==> config.mk <==
export PLATFORM = asap7
export DESIGN_NAME = pebble_minimax_engine
export DESIGN_NICKNAME = d
export VERILOG_FILES = /design/src/rtl/pebble_minimax_engine.sv
export SDC_FILE = /design/constraint.sdc
export NUM_CORES = 1
export LEC_CHECK = 0
export BUFFER_PORTS_ARGS = -buffer_cell BUFx3_ASAP7_75t_R
export CORE_ASPECT_RATIO = 2
export CORE_UTILIZATION = 25
export CORNER = TC
export CTS_CLUSTER_DIAMETER = 40
export DETAILED_ROUTE_END_ITERATION = 16
export GPL_TIMING_DRIVEN = 1
export SYNTH_ARGS = -nofsm -noshare
export SYNTH_HDL_FRONTEND = slang
export SYNTH_SLANG_ARGS = --single-unit
==> constraint.sdc <==
# times in ps, capacitances in fF
create_clock -name clock -period 650 [get_ports clock]
set_clock_uncertainty 5 [all_clocks]
set_input_delay 97.5 -clock clock [delete_from_list [all_inputs] [get_ports clock]]
set_output_delay 97.5 -clock clock [all_outputs]
set_load 1 [all_outputs]
==> src/rtl/pebble_minimax_engine.sv <==
// Two-player pebble-sowing game engine with a computer opponent picking moves by exhaustive search.
// Define PEBBLE_LOOKAHEAD2_EN for two-ply minimax; otherwise moves are scored by one-ply lookahead.
module pebble_minimax_engine #(
    parameter int unsigned PITS        = 2,
    parameter int unsigned INIT_STONES = 2,
    localparam int unsigned TOTAL      = 2 * PITS * INIT_STONES,
    localparam int unsigned W          = $clog2(TOTAL + 1),
    localparam int unsigned IW         = $clog2(PITS)
) (
    input  logic                  clock,
    input  logic                  reset,
    input  logic                  move_valid,
    input  logic [IW-1:0]         move_pit,
    output logic                  move_ready,
    output logic [2*PITS*W-1:0]   board,
    output logic                  ai_busy,
    output logic                  ai_move_valid,
    output logic [IW-1:0]         ai_move_pit,
    output logic                  illegal_move,
    output logic                  game_over,
    output logic [1:0]            winner
);

    localparam int unsigned N  = 2 * PITS;
    localparam int unsigned KW = $clog2(N);

    typedef logic [N-1:0][W-1:0] board_t;
    typedef enum logic [2:0] {StIdle, StPlayer, StCheck, StSearch, StApply, StOver} state_e;

    localparam board_t InitBoard = {N{W'(INIT_STONES)}};

    // Closed-form sowing: full laps go everywhere, the remainder to the pits following k.
    function automatic board_t sow(input board_t b, input logic [KW-1:0] k);
        board_t      r;
        int unsigned s, q, m, d;
        s = 32'(b[k]);
        q = s / N;
        m = s % N;
        for (int unsigned j = 0; j < N; j++) begin
            d = (j + N - 32'(k) - 1) % N;
            if (KW'(j) == k) r[KW'(j)] = W'(q);
            else r[KW'(j)] = W'(32'(b[KW'(j)]) + q + ((d < m) ? 32'd1 : 32'd0));
        end
        return r;
    endfunction

    function automatic logic [W-1:0] comp_sum(input board_t b);
        int unsigned acc;
        acc = 0;
        for (int unsigned j = 0; j < PITS; j++) acc += 32'(b[KW'(j)]);
        return W'(acc);
    endfunction

    state_e          state_q, state_d;
    board_t          board_q, board_d;
    logic [1:0]      winner_q, winner_d;
    logic [IW-1:0]   ai_move_pit_q, ai_move_pit_d;
    logic            ai_move_valid_q, ai_move_valid_d;
    logic            illegal_q, illegal_d;
    logic            from_apply_q, from_apply_d;
    logic [IW-1:0]   si_q, si_d;
    logic [W-1:0]    best_q, best_d;
    logic [IW-1:0]   best_pit_q, best_pit_d;
    logic            best_valid_q, best_valid_d;

    board_t          b1;
    logic [W-1:0]    cs1, psum, score;
    logic            move_ok, last_j;
    logic [KW-1:0]   pidx;

`ifdef PEBBLE_LOOKAHEAD2_EN
    logic [IW-1:0]   sj_q, sj_d;
    logic [W-1:0]    min_q, min_d;
    board_t          b2;
    logic [W-1:0]    leaf, cur_min;
    logic            reply_ok;
`endif

    always_comb begin
        state_d         = state_q;
        board_d         = board_q;
        winner_d        = winner_q;
        ai_move_pit_d   = ai_move_pit_q;
        ai_move_valid_d = 1'b0;
        illegal_d       = illegal_q;
        from_apply_d    = from_apply_q;
        si_d            = si_q;
        best_d          = best_q;
        best_pit_d      = best_pit_q;
        best_valid_d    = best_valid_q;

        pidx    = KW'(PITS) + KW'(move_pit);
        psum    = comp_sum(board_q);
        b1      = sow(board_q, KW'(si_q));
        cs1     = comp_sum(b1);
        move_ok = (board_q[KW'(si_q)] != '0);

`ifdef PEBBLE_LOOKAHEAD2_EN
        sj_d     = sj_q;
        min_d    = min_q;
        b2       = sow(b1, KW'(PITS) + KW'(sj_q));
        reply_ok = (b1[KW'(PITS) + KW'(sj_q)] != '0);
        leaf     = comp_sum(b2);
        cur_min  = (sj_q == '0) ? W'(TOTAL) : min_q;
        if (reply_ok && (leaf < cur_min)) cur_min = leaf;
        // A move that ends the game is scored by its outcome, not by replies.
        if (cs1 == W'(TOTAL)) score = W'(TOTAL);
        else if (cs1 == '0)   score = '0;
        else                  score = cur_min;
        last_j = (sj_q == IW'(PITS - 1));
`else
        score  = cs1;
        last_j = 1'b1;
`endif

        unique case (state_q)
            StIdle: begin
                if (move_valid) begin
                    // Sowing an empty pit is a no-op, so the board may be written unconditionally.
                    board_d      = sow(board_q, pidx);
                    illegal_d    = (board_q[pidx] == '0);
                    from_apply_d = 1'b0;
                    state_d      = StPlayer;
                end
            end
            StPlayer: state_d = illegal_q ? StIdle : StCheck;
            StCheck: begin
                if (psum == '0) begin
                    winner_d = 2'b10;
                    state_d  = StOver;
                end else if (psum == W'(TOTAL)) begin
                    winner_d = 2'b01;
                    state_d  = StOver;
                end else if (from_apply_q) begin
                    state_d = StIdle;
                end else begin
                    si_d         = '0;
                    best_valid_d = 1'b0;
`ifdef PEBBLE_LOOKAHEAD2_EN
                    sj_d         = '0;
`endif
                    state_d      = StSearch;
                end
            end
            StSearch: begin
                if (last_j) begin
                    if (move_ok && (!best_valid_q || (score > best_q))) begin
                        best_d       = score;
                        best_pit_d   = si_q;
                        best_valid_d = 1'b1;
                    end
                    if (si_q == IW'(PITS - 1)) state_d = StApply;
                    else si_d = si_q + 1'b1;
`ifdef PEBBLE_LOOKAHEAD2_EN
                    sj_d = '0;
                end else begin
                    sj_d  = sj_q + 1'b1;
                    min_d = cur_min;
`endif
                end
            end
            StApply: begin
                board_d         = sow(board_q, KW'(best_pit_q));
                ai_move_pit_d   = best_pit_q;
                ai_move_valid_d = 1'b1;
                from_apply_d    = 1'b1;
                state_d         = StCheck;
            end
            StOver:  state_d = StOver;
            default: state_d = StIdle;
        endcase
    end

    always_ff @(posedge clock) begin
        if (!reset) begin
            state_q         <= StIdle;
            board_q         <= InitBoard;
            winner_q        <= 2'b00;
            ai_move_pit_q   <= '0;
            ai_move_valid_q <= 1'b0;
            illegal_q       <= 1'b0;
            from_apply_q    <= 1'b0;
            si_q            <= '0;
            best_q          <= '0;
            best_pit_q      <= '0;
            best_valid_q    <= 1'b0;
`ifdef PEBBLE_LOOKAHEAD2_EN
            sj_q            <= '0;
            min_q           <= '0;
`endif
        end else begin
            state_q         <= state_d;
            board_q         <= board_d;
            winner_q        <= winner_d;
            ai_move_pit_q   <= ai_move_pit_d;
            ai_move_valid_q <= ai_move_valid_d;
            illegal_q       <= illegal_d;
            from_apply_q    <= from_apply_d;
            si_q            <= si_d;
            best_q          <= best_d;
            best_pit_q      <= best_pit_d;
            best_valid_q    <= best_valid_d;
`ifdef PEBBLE_LOOKAHEAD2_EN
            sj_q            <= sj_d;
            min_q           <= min_d;
`endif
        end
    end

    assign board         = board_q;
    assign move_ready    = (state_q == StIdle);
    assign ai_busy       = (state_q == StSearch);
    assign ai_move_valid = ai_move_valid_q;
    assign ai_move_pit   = ai_move_pit_q;
    assign illegal_move  = (state_q == StPlayer) && illegal_q;
    assign game_over     = (state_q == StOver);
    assign winner        = winner_q;

endmodule

Word-level counts from Yosys, hierarchy flattened
Index checks and enable logic that the tools add are counted.
{"block": "classes", "add_sub_neg": 44, "n_lt_le_gt_ge": 14, "eq_ne": 15, "mux": 45, "reduce_logical": 19}
{"cell": "$mux W4", "n": 13}
{"cell": "$add A4 B1 Y4", "n": 10}
{"cell": "$add A4 B2 Y4", "n": 10}
{"cell": "$pmux W16 S2", "n": 1}
{"cell": "$lt A2 B2 Y1", "n": 10}
{"cell": "$sub A2 B2 Y2 const B", "n": 10}
{"cell": "$pmux W3 S6", "n": 1}
{"cell": "$mux W1", "n": 17}
{"cell": "$mux W16", "n": 1}
{"cell": "$mux W3", "n": 4}
{"cell": "$reduce_and A2 Y1", "n": 5}
{"cell": "$add A4 B4 Y4", "n": 2}
{"cell": "$bmux W4 S2", "n": 1}
{"cell": "$logic_not A4 Y1", "n": 2}
{"cell": "$mux W2", "n": 4}
{"cell": "$ne A2 B2 Y1 const B", "n": 4}
{"cell": "$sub A1 B1 Y2 const A", "n": 4}
{"cell": "$eq A3 B2 Y1 const B", "n": 2}
{"cell": "$eq A3 B3 Y1 const B", "n": 2}
{"cell": "$lt A1 B3 Y1 const B", "n": 2}
{"cell": "$pmux W1 S2", "n": 3}
{"cell": "$reduce_bool A2 Y1", "n": 3}
{"cell": "$reduce_and A5 Y1", "n": 1}
{"cell": "$eq A2 B2 Y1 const A", "n": 2}
{"cell": "18 further kinds", "n": 23}
{"block": "word_totals", "ff_bits": 32, "inputBits": 4, "output_inout_bits": 24, "wordCells": 151}

Longest topological paths before layout
Gate-level depths: netlist of the first run.
{"block": "logic_depth", "ltp_word": 12, "depth_mapped": 16, "ltp_nobuf": 14}

Worst setup path after synthesis of the first run
OpenSTA, ideal clock, no wires.
{"block": "synth_path", "kind": "reg2reg", "startpoint": "register si_q", "endpoint": "register best_pit_q", "setup_ps": 17.3, "t_arrival_ps": 535.7, "required_time_ps": 627.7, "path_slack_ps": 91.9, "stages_incl_launch_ff": 16, "path_buffers": 2, "synth_period_minus_slack_ps": 558.1, "cell_sequence": "DFFHQNx1 BUFx6f BUFx2 OR3x1 INVx1 FAx1 FAx1 AO21x1 FAx1 INVx1 AND2x2 OA33x2 OR2x2 AO221x2 AND4x1 AO21x2"}
{"block": "synth_between", "elab_chain_len": 11, "word_cells_on_any_way": 22, "classes_between": "add/sub: 9; order compare: 3; mux: 6; reduce/logical: 4"}
{"item": "start, declared", "line_no": "61", "source": "logic [IW-1:0] si_q, si_d;"}
{"item": "start signal, assigned", "line_no": "199", "source": "si_q <= si_d;"}
{"item": "$sub A1 B1 Y2 or $mux W4 (tied branches)", "line_no": "40, 36, 96"}
{"item": "$sub A2 B2 Y2 or $mux W4 (tied branches)", "line_no": "40, 36, 96"}
{"item": "$lt A2 B2 Y1", "line_no": "42", "source": "else r[KW'(j)] = W'(32'(b[KW'(j)]) + q + ((d < m) ? 32'd1 : 32'd0));"}
{"item": "$mux W1", "line_no": "42"}
{"item": "$add A4 B1 Y4", "line_no": "42"}
{"item": "$mux W4", "line_no": "41", "source": "if (KW'(j) == k) r[KW'(j)] = W'(q);"}
{"item": "$add A4 B4 Y4", "line_no": "50", "source": "for (int unsigned j = 0; j < PITS; j++) acc += 32'(b[KW'(j)]);"}
{"item": "$gt A4 B4 Y1", "line_no": "147", "source": "if (move_ok && (!best_valid_q || (score > best_q))) begin"}
{"item": "$logic_or A1 B1 Y1", "line_no": "147"}
{"item": "$logic_and A1 B1 Y1", "line_no": "147"}
{"item": "$reduce_and A2 Y1 (no line)"}
{"item": "end signal, assigned", "line_no": "201", "source": "best_pit_q <= best_pit_d;"}
{"item": "end, declared", "line_no": "63", "source": "logic [IW-1:0] best_pit_q, best_pit_d;"}
Several ways; a longest one is shown, not always the timed one. The select of a mux whose other input is x is not followed.
A chain may end at the register's enable or synchronous reset.

Worst setup path in the final report of the first run
{"block": "layout_path", "startpoint": "register si_q", "endpoint": "register best_q[1]"}
{"block": "layout_between", "elab_chain_len": 11, "word_cells_on_any_way": 22, "classes_between": "add/sub: 9; order compare: 3; mux: 6; reduce/logical: 4"}
{"item": "$sub A1 B1 Y2 or $mux W4 (tied branches)", "line_no": "40, 36, 96"}
{"item": "$sub A2 B2 Y2 or $mux W4 (tied branches)", "line_no": "40, 36, 96"}
{"item": "$lt A2 B2 Y1", "line_no": "42"}
{"item": "$mux W1", "line_no": "42"}
{"item": "$add A4 B1 Y4", "line_no": "42"}
{"item": "$mux W4", "line_no": "41"}
{"item": "$add A4 B4 Y4", "line_no": "50"}
{"item": "$gt A4 B4 Y1", "line_no": "147"}
{"item": "$logic_or A1 B1 Y1", "line_no": "147"}
{"item": "$logic_and A1 B1 Y1", "line_no": "147"}
{"item": "$reduce_and A2 Y1 (no line)"}
{"item": "end signal, assigned", "line_no": "200", "source": "best_q <= best_d;"}
{"item": "end, declared", "line_no": "62", "source": "logic [W-1:0] best_q, best_d;"}
Several ways; a longest one is shown, not always the timed one. The select of a mux whose other input is x is not followed.

==> metrics.md, run 1 <==
| Metric | Value |
|---|---|
| Synth top area cells | `DFFHQNx1, FAx1, OA211x2` |
| Final Hold Violating Endpoints | `0` |
| Share of cells above drive strength 1 | `0.379` |
| Fin Hold WS | `64.1 ps` |
| Max Clock Freq | `1660 MHz` |
| Longest Clk Path Bufs | `2` |
| DR vias | `3090` |
| Synth Register Bits | `32` |
| Rel. slew slack | `0.563` |
| Post-CTS Setup Inserts | `0` |
| Post-CTS resize count | `0` |
| Static Leak | `40.1 nW` |
| First-pass GRT wire length | `1.49 mm` |
| Cells after synthesis | `343` |
| IO Port Bufs | `27` |
| Hold-fix buffers, CTS | `0` |
| Switching share of total power | `0.445` |
| Kind of critical path | `reg -> reg` |
| Diode count | `0` |
| WP data arrival | `644 ps` |
| Hold WC Path Type | `reg -> reg` |
| Die Area | `221 um^2` |
| Clock share of power | `0.080` |
| Gr ovfl total | `0` |
| Worst Path Required | `690 ps` |
| Rows | `66` |
| Final #Nets | `389` |
| Total GRT Usage | `0.0541` |
| Final Max Slew Viols | `0` |
| Die height | `20.1 um` |
| Commonest non-fill, non-tap cells in the layout | `INVx1, BUFx3, DFFHQNx1` |
| Synth warn | `1` |
| Synthesized Nets | `369` |
| IO Pins | `28` |
| Worst-path clk slew | `23 ps` |
| CTS tree | `done` |
| Setup TNS | `0 ps` |
| Final min period | `604 ps` |
| Register share of total power | `0.210` |
| Power density over the cells | `11500 nW/um^2` |
| RePlAce Congestion | `0.581` |
| Initial DRC count | `67` |
| Top cell type's share of synthesized area | `0.229` |
| HPWL Detailed | `779 um` |
| Syn avg cell area | `0.119 um^2` |
| Worst-Margin Slew | `140 ps` |
| Post-synthesis cell area | `40.8 um^2` |
| Max Cap Violations | `0` |
| Syn-to-layout area delta | `14.0%` |
| Final period util | `0.929` |
| Unique masters post-synth | `37` |
| Gate power share | `0.711` |
| Final Routed Wirelength | `973 um` |
| Core box area | `160 um^2` |
| Peak supply drop | `1.67 mV` |
| Num CTS Buffers | `5` |
| Largest net degree at the start of global routing | `27` |
| H-Tree Depth | `2` |
| Leading area contributor after synthesis | `DFFHQNx1` |
| Detailed-route vias per instance | `6.23` |
| Critical Path End Type | `flip-flop` |
| M3 Wirelength | `608 um` |
| DR WL/cell | `1.96 um` |
| DRC viols | `0` |
| Drt pass-1 iters | `4` |
| Internal | `0.295 mW` |
| Sequential area share after synthesis | `0.229` |
| M4 wire len | `45 um` |
| Chip width | `11.0 um` |
| Clock Latency Late Sink | `56 ps` |
| Clk sink count | `32` |
| CP max FO | `14` |
| Vias in the first global route | `2965` |
| Status | `finished clean` |
| Commonest non-fill, non-tap cell in the layout | `INVx1` |
| Sw Pwr | `0.237 mW` |
| Final setup viols | `0` |
| Wire length on M2 | `276 um` |
| Clk root buf | `BUFx4` |
| Initial core utilization | `0.255` |
| Post-route ant nets | `0` |
| RSZ-0062 raised after global routing | `no` |
| Filler cells | `747` |
| Worst Setup Start Kind | `flip-flop` |
## cell families after synthesis
| kind of cell | count (synthesis) | synth area share |
|---|---|---|
| adder cells (fa/ha/maj) | 23 | 0.113 |
| XOR/XNOR | 13 | 0.0530 |
| AO/OA/AOI/OAI | 95 | 0.255 |
| AND/OR/NAND/NOR | 108 | 0.244 |
| buffers and inverters | 72 | 0.106 |
| flip-flops | 32 | 0.229 |
## area by class of cell
class / instances / area (um^2) / share of cell area
multi-input cells: 239 / 27.1 / 0.584
flip-flops and latches: 32 / 9.33 / 0.201
well taps: 132 / 3.85 / 0.0829
repair buffers: 34 / 2.97 / 0.0641
inverters: 51 / 2.35 / 0.0505
clock buffers: 7 / 0.744 / 0.0160
clock inverters: 1 / 0.0729 / 0.00157
## power by group through the flow
stage | sequential (mW) | clock [mW] | combinational (mW)
2_1_floorplan | 0.112 | 0 | 0.330
3_3_place_gp | 0.114 | 0 | 0.375
3_5_place_dp | 0.115 | 0 | 0.378
4_1_cts | 0.112 | 0.0434 | 0.380
5_1_grt | 0.113 | 0.0448 | 0.395
6_report | 0.112 | 0.0425 | 0.379
## worst paths after layout
| check | start | to | slack (ps) | cells past startpoint |
|---|---|---|---|---|
| worst max-delay path | si_q | best_q[1] | 46 | 14 |
| worst max register to register | si_q | best_q[1] | 46 | 14 |
| worst min-delay path | winner[1] | winner[1] | 64 | 2 |
| worst min register to register | winner[1] | winner[1] | 64 | 2 |
## flip-flops by register name, indices dropped and copies added, names as in the netlist
| register | count |
|---|---|
| board | 16 |
| best_q | 4 |
| state_q | 3 |
| winner | 2 |
| ai_move_pit | 1 |
| ai_move_valid | 1 |
| best_pit_q | 1 |
| best_valid_q | 1 |
| from_apply_q | 1 |
| illegal_q | 1 |
| si_q | 1 |
## layer usage
metal	up-vias	GRT usage	part of all wire
M7	-	0	0
M6	0	0	0
M5	0	0.0230	0.043
M4	26	0.00726	0.046
M3	154	0.140	0.62
M2	1755	0.0851	0.28
M1	1155	-	-
## cells in the mapped netlist (all sizes together)
cell type / number
AND2: 21
AND3: 14
AND4: 13
AO21: 28
AO22: 3
AO221: 3
AO32: 1
AOI21: 10
AOI211: 2
BUF: 21
DFFHQN: 32
FA: 22
INV: 51
MAJ: 1
NAND2: 14
NAND3: 2
NOR2: 11
OA21: 17
OA211: 27
OA33: 1
OAI21: 2
OAI22: 1
OR2: 9
OR3: 21
OR4: 3
XNOR2: 7
XOR2: 6
## through the flow
step	cell area (um^2)	utilization	instances	total power [mW]	setup slack (ps)
floorplan	40.8	-	343	0.441	91.9
global placement	45.6	0.286	488	0.490	59.3
detailed placement	45.6	0.286	488	0.493	51.4
CTS	46.4	0.291	496	0.535	50.4
global route	46.4	0.291	496	0.553	23.8
finish	46.4	0.291	496	0.533	46.1
## critical path, cell delays in order, from the launching register on
cell and delay [ps]:
DFFHQNx1 106, INVx4 34, AND2x2 35, AO21x1 34, FAx1 83, INVx1 23
AOI21x1 15, FAx1 80, INVx1 18, AND2x2 22, OA33x2 26, OR2x2 19
AO221x2 38, AND4x1 34, AO21x2 18
Power figures use the tool's default switching activity.
==> inputs of run 2 (changes only) <==
--- a/config.mk
+++ b/config.mk
@@ -6,7 +6,7 @@
 export NUM_CORES = 1
 export LEC_CHECK = 0
 export BUFFER_PORTS_ARGS = -buffer_cell BUFx3_ASAP7_75t_R
-export CORE_ASPECT_RATIO = 2
+export CORE_ASPECT_RATIO = 0.5
 export CORE_UTILIZATION = 25
 export CORNER = TC
 export CTS_CLUSTER_DIAMETER = 40
==> run 2 against run 1 <==
  * Cell count down 14%
  * Register-to-register slack better by 39 ps
  * Sequential power about the same
  * First-iteration DRC count up 84%
  * Global-route usage down 0.62 points
  * Critical path type unchanged
  * Largest cell class unchanged
  * Critical path depth down 1
  * Count of clock-buffer cells in the layout unchanged
  * Clock power up 40%
  * Via count down 0.71%
  * Worst hold slack about the same
  * Flip-flop and latch count unchanged
  * Largest power group unchanged
  * Critical endpoint unchanged
==> metrics.md, run 2 (synthesis results as in run 1) <==
| Metric | Value |
|---|---|
| Rows | `33` |
| Longest Clk Path Bufs | `2` |
| Die Area | `221 um^2` |
| Final period util | `0.869` |
| Final Routed Wirelength | `870 um` |
| Diode count | `0` |
| Max FFs per register | `16` |
| Sw Pwr | `0.231 mW` |
| Rel. slew slack | `0.556` |
| Final Hold Violating Endpoints | `0` |
| Clk sink count | `32` |
| M4 wire len | `77 um` |
| Gr ovfl total | `0` |
| Max Clock Freq | `1770 MHz` |
| Post-route cell area | `44.8 um^2` |
| Detailed-route vias per instance | `7.15` |
| DR WL/cell | `2.03 um` |
| Worst r2r dst | `best_q[1]` |
| Share of cells above drive strength 1 | `0.377` |
| Clock Latency Late Sink | `57 ps` |
| CTS tree | `done` |
| HPWL Detailed | `649 um` |
| Power density over the cells | `12100 nW/um^2` |
| Worst Path Required | `691 ps` |
| Final Max Slew Viols | `0` |
| Worst setup margin | `84.9 ps` |
| Register share of total power | `0.206` |
| Fin cells | `429` |
| Initial DRC count | `123` |
| DP Worst Slack | `84.8 ps` |
| Pwr Total | `0.542 mW` |
| Total GRT Usage | `0.0479` |
| Static Leak | `40.6 nW` |
| Final min period | `565 ps` |
| Hold WC Path Type | `reg -> reg` |
| Vias in the first global route | `2759` |
| Worst-Margin Slew | `142 ps` |
| DRC viols | `0` |
| Num CTS Buffers | `5` |
| Post-route ant nets | `0` |
| R2R Setup Slk | `85 ps` |
| Fin Hold WS | `64.1 ps` |
| Hold-fix buffers, CTS | `0` |
| H-Tree Depth | `2` |
| Die height | `11.0 um` |
| Clock share of power | `0.110` |
| Critical Path End | `best_q[1]` |
| Post-CTS Setup Inserts | `0` |
| Worst-path clk slew | `25 ps` |
| Worst Setup Start Kind | `flip-flop` |
| Post-CTS resize count | `0` |
| Largest net degree at the start of global routing | `27` |
| DP Area | `43.6 um^2` |
| Commonest non-fill, non-tap cell in the layout | `INVx1` |
| IO Pins | `28` |
| Switching share of total power | `0.426` |
| Final #Nets | `388` |
| Status | `finished clean` |
| Core box area | `160 um^2` |
| Worst reg2reg startpoint | `si_q` |
| M3 Wirelength | `416 um` |
| Chip width | `20.1 um` |
| Wire length on M2 | `355 um` |
| First-pass GRT wire length | `1.37 mm` |
| Clk root buf | `BUFx4` |
| RSZ-0062 raised after global routing | `no` |
| Setup TNS | `0 ps` |
| DR vias | `3068` |
| Final Util | `0.280` |
| Max Cap Violations | `0` |
| Initial core utilization | `0.254` |
| Internal | `0.311 mW` |
| Critical Path End Type | `flip-flop` |
| Gate power share | `0.684` |
| Final setup viols | `0` |
| Commonest non-fill, non-tap cells in the layout | `INVx1, BUFx3, DFFHQNx1` |
| Peak supply drop | `2.18 mV` |
| Drt pass-1 iters | `4` |
| WP data arrival | `606 ps` |
| Placed cell count | `421` |
| RePlAce Congestion | `0.573` |
| R2R depth | `13` |
| IO Port Bufs | `27` |
| Kind of critical path | `reg -> reg` |
| Syn-to-layout area delta | `10.0%` |
| CP max FO | `13` |
| CP Launch Point | `si_q` |
==> run 2: cell count changes in the layout (fill, tap and decap cells not counted) <==
cell    before  now
BUFx24       0    1
BUFx4f       2    0
BUFx10       0    1
BUFx3       34   33
==> run 2: final cells by class <==
cell class	instances	area, um^2
clock inverter	1	0.0729
tap	66	1.92
inverter	51	2.35
multi-input combinational	239	27.1
fill	724	115
clock buffer	7	1.15
sequential	32	9.33
timing repair buffer	33	2.89
==> run 2: worst min-delay path by stage <==
stage,startpoint,to,slack [ps],cells past startpoint
final,winner[1],winner[1],64,2
after global placement,winner[1],winner[1],64,2
after CTS,winner[1],winner[1],65,2
after floorplan,best_q[3],best_q[3],62,2
after detailed placement,winner[1],winner[1],65,2
after global routing,best_q[3],best_q[3],68,2
==> run 2: metal layers <==
layer / global-route usage / part of all wire / vias up
M2: 0.114 / 0.41 / 1701
M4: 0.0122 / 0.089 / 29
M5: 0.0115 / 0.024 / 0
M1: - / - / 1153
M6: 0 / 0 / 0
M3: 0.0939 / 0.48 / 185
M7: 0 / 0 / -
==> run 2: power by group through the flow <==
stage | combinational (mW) | sequential, mW | clock [mW]
2_1_floorplan | 0.330 | 0.112 | 0
3_3_place_gp | 0.371 | 0.115 | 0
3_5_place_dp | 0.372 | 0.114 | 0
4_1_cts | 0.373 | 0.112 | 0.0603
5_1_grt | 0.389 | 0.113 | 0.0623
6_report | 0.371 | 0.111 | 0.0597
==> run 2: worst max-delay path, stage by stage, from the launching register on <==
cell and delay, ps:
DFFHQNx1 87, INVx4 29, AND2x2 32, AO21x1 34, FAx1 79, AO21x1 40
FAx1 76, INVx1 17, AND2x2 22, OA33x2 26, OR2x2 19, AO221x2 37
AND4x1 33, AO21x2 17
==> inputs of run 3 (changes only) <==
--- a/config.mk
+++ b/config.mk
@@ -12,6 +12,8 @@
 export CTS_CLUSTER_DIAMETER = 40
 export DETAILED_ROUTE_END_ITERATION = 16
 export GPL_TIMING_DRIVEN = 1
+export PLACE_DENSITY_LB_ADDON = 0.08
+export SETUP_SLACK_MARGIN = 20.0
 export SYNTH_ARGS = -nofsm -noshare
 export SYNTH_HDL_FRONTEND = slang
 export SYNTH_SLANG_ARGS = --single-unit
==> run 3 against run 2 <==
  * Global-route usage rose by 0.92 points
  * Sequential power barely moved
  * Worst setup slack got worse by 3.8 ps
  * Largest cell class unchanged
  * Power decreased by 2.4%
  * Cell count is the same
==> metrics.md, run 3 (synthesis results as in run 1) <==
| Metric | Value |
|---|---|
| Rel. slew slack | `0.561` |
| Die height | `11.0 um` |
| Post-route ant nets | `0` |
| DR WL/cell | `2.37 um` |
| DP Area | `43.7 um^2` |
| Worst-Margin Slew | `140 ps` |
| Critical Path End Type | `flip-flop` |
| Final period util | `0.875` |
| Post-CTS resize count | `0` |
| DP Worst Slack | `79.0 ps` |
| Clk root buf | `BUFx4` |
| Detailed-route vias per instance | `7.21` |
| Hold WC Path Type | `reg -> reg` |
| Worst Setup Start Kind | `flip-flop` |
| Hold-fix buffers, CTS | `0` |
| Rows | `33` |
| Max Clock Freq | `1760 MHz` |
| Gate power share | `0.708` |
| Num CTS Buffers | `5` |
| Kind of critical path | `reg -> reg` |
| Share of cells above drive strength 1 | `0.377` |
| DR vias | `3094` |
| Peak supply drop | `1.57 mV` |
| Final min period | `569 ps` |
| Post-route cell area | `44.5 um^2` |
| RePlAce Congestion | `0.578` |
| Largest net degree at the start of global routing | `27` |
| Sw Pwr | `0.232 mW` |
| Initial core utilization | `0.254` |
| Worst setup margin | `81.2 ps` |
| Clock share of power | `0.082` |
| Static Leak | `40.1 nW` |
| Core box area | `160 um^2` |
| CTS tree | `done` |
| Clk sink count | `32` |
| Final Max Slew Viols | `0` |
| Final #Nets | `389` |
| Setup TNS | `0 ps` |
| Max FFs per register | `16` |
| Final Routed Wirelength | `1.02 mm` |
| IO Port Bufs | `27` |
| First-pass GRT wire length | `1.59 mm` |
| Diode count | `0` |
| Worst Path Required | `689 ps` |
| Final Hold Violating Endpoints | `0` |
| HPWL Detailed | `756 um` |
| Switching share of total power | `0.438` |
| Post-CTS Setup Inserts | `0` |
| RSZ-0062 raised after global routing | `no` |
| Commonest non-fill, non-tap cells in the layout | `INVx1, BUFx3, DFFHQNx1` |
| CP max FO | `13` |
| Vias in the first global route | `2867` |
| Register share of total power | `0.210` |
| Clock Latency Late Sink | `56 ps` |
| Syn-to-layout area delta | `9.16%` |
| Chip width | `20.1 um` |
| Initial DRC count | `85` |
| Max Cap Violations | `0` |
| Status | `finished clean` |
| Commonest non-fill, non-tap cell in the layout | `INVx1` |
| Longest Clk Path Bufs | `2` |
| Final setup viols | `0` |
| Total GRT Usage | `0.0571` |
| Gr ovfl total | `0` |
| H-Tree Depth | `2` |
| Internal | `0.297 mW` |
| Filler cells | `738` |
| IO Pins | `28` |
| Worst-path clk slew | `22 ps` |
| Die Area | `221 um^2` |
| WP data arrival | `608 ps` |
| DRC viols | `0` |
| Drt pass-1 iters | `4` |
| Power density over the cells | `11900 nW/um^2` |
[run 3: cell count changes in the layout (fill, tap and decap cells not counted)]
| cell | before | now |
|---|---|---|
| BUFx2 | 0 | 1 |
| BUFx24 | 1 | 0 |
| BUFx3 | 33 | 34 |
| INVx3 | 2 | 1 |
[run 3: stage by stage]
stage	cells	hold WS, ps	power, mW	utilization
after floorplan	343	61.5	0.441	-
after global placement	422	65.4	0.491	0.273
after detailed placement	422	67.3	0.490	0.273
after CTS	429	68.0	0.533	0.278
after global routing	429	71.0	0.555	0.278
final	429	67.7	0.529	0.278
[run 3: worst max-delay path, cell delays in order, from the launching register on]
cell and delay (ps):
DFFHQNx1 86, INVx4 28, AND2x2 32, AO21x1 34, FAx1 83, INVx1 23, AOI21x1 15, FAx1 74
INVx1 18, AND2x2 22, OA33x2 26, OR2x2 19, AO221x2 38, AND4x1 34, AO21x2 17
[run 3: routing by layer]
| metal | wire, um | vias to the layer above | part of all wire | track usage |
|---|---|---|---|---|
| M1 | - | 1153 | - | - |
| M2 | 463 | 1774 | 0.45 | 0.141 |
| M3 | 472 | 142 | 0.46 | 0.108 |
| M4 | 59 | 25 | 0.058 | 0.0155 |
| M5 | 22 | 0 | 0.022 | 0.0123 |
| M6 | 0 | 0 | 0 | 0 |
| M7 | 0 | - | 0 | 0 |
[run 3: power groups by stage]
stage / logic (mW) / clock network (mW) / registers (mW)
4_1_cts: 0.377 / 0.0446 / 0.111
5_1_grt: 0.395 / 0.0468 / 0.113
2_1_floorplan: 0.330 / 0 / 0.112
3_3_place_gp: 0.377 / 0 / 0.114
3_5_place_dp: 0.376 / 0 / 0.114
6_report: 0.375 / 0.0433 / 0.111
[run 3: cell type report]
type / instances / area (um^2) / area share
multi-input combinational: 239 / 27.1 / 0.610
timing repair buffer: 34 / 2.97 / 0.0669
tap: 66 / 1.92 / 0.0433
clock buffer: 7 / 0.787 / 0.0177
inverter: 51 / 2.35 / 0.0528
sequential: 32 / 9.33 / 0.210
[run 3: path summary, 6_finish.rpt]
| check | to | slack (ps) | cells after the start | start |
|---|---|---|---|---|
| min reg2reg | winner[1] | 68 | 2 | winner[1] |
| min | winner[1] | 68 | 2 | winner[1] |
| max reg2reg | best_q[1] | 81 | 14 | si_q |
| max | best_q[1] | 81 | 14 | si_q |
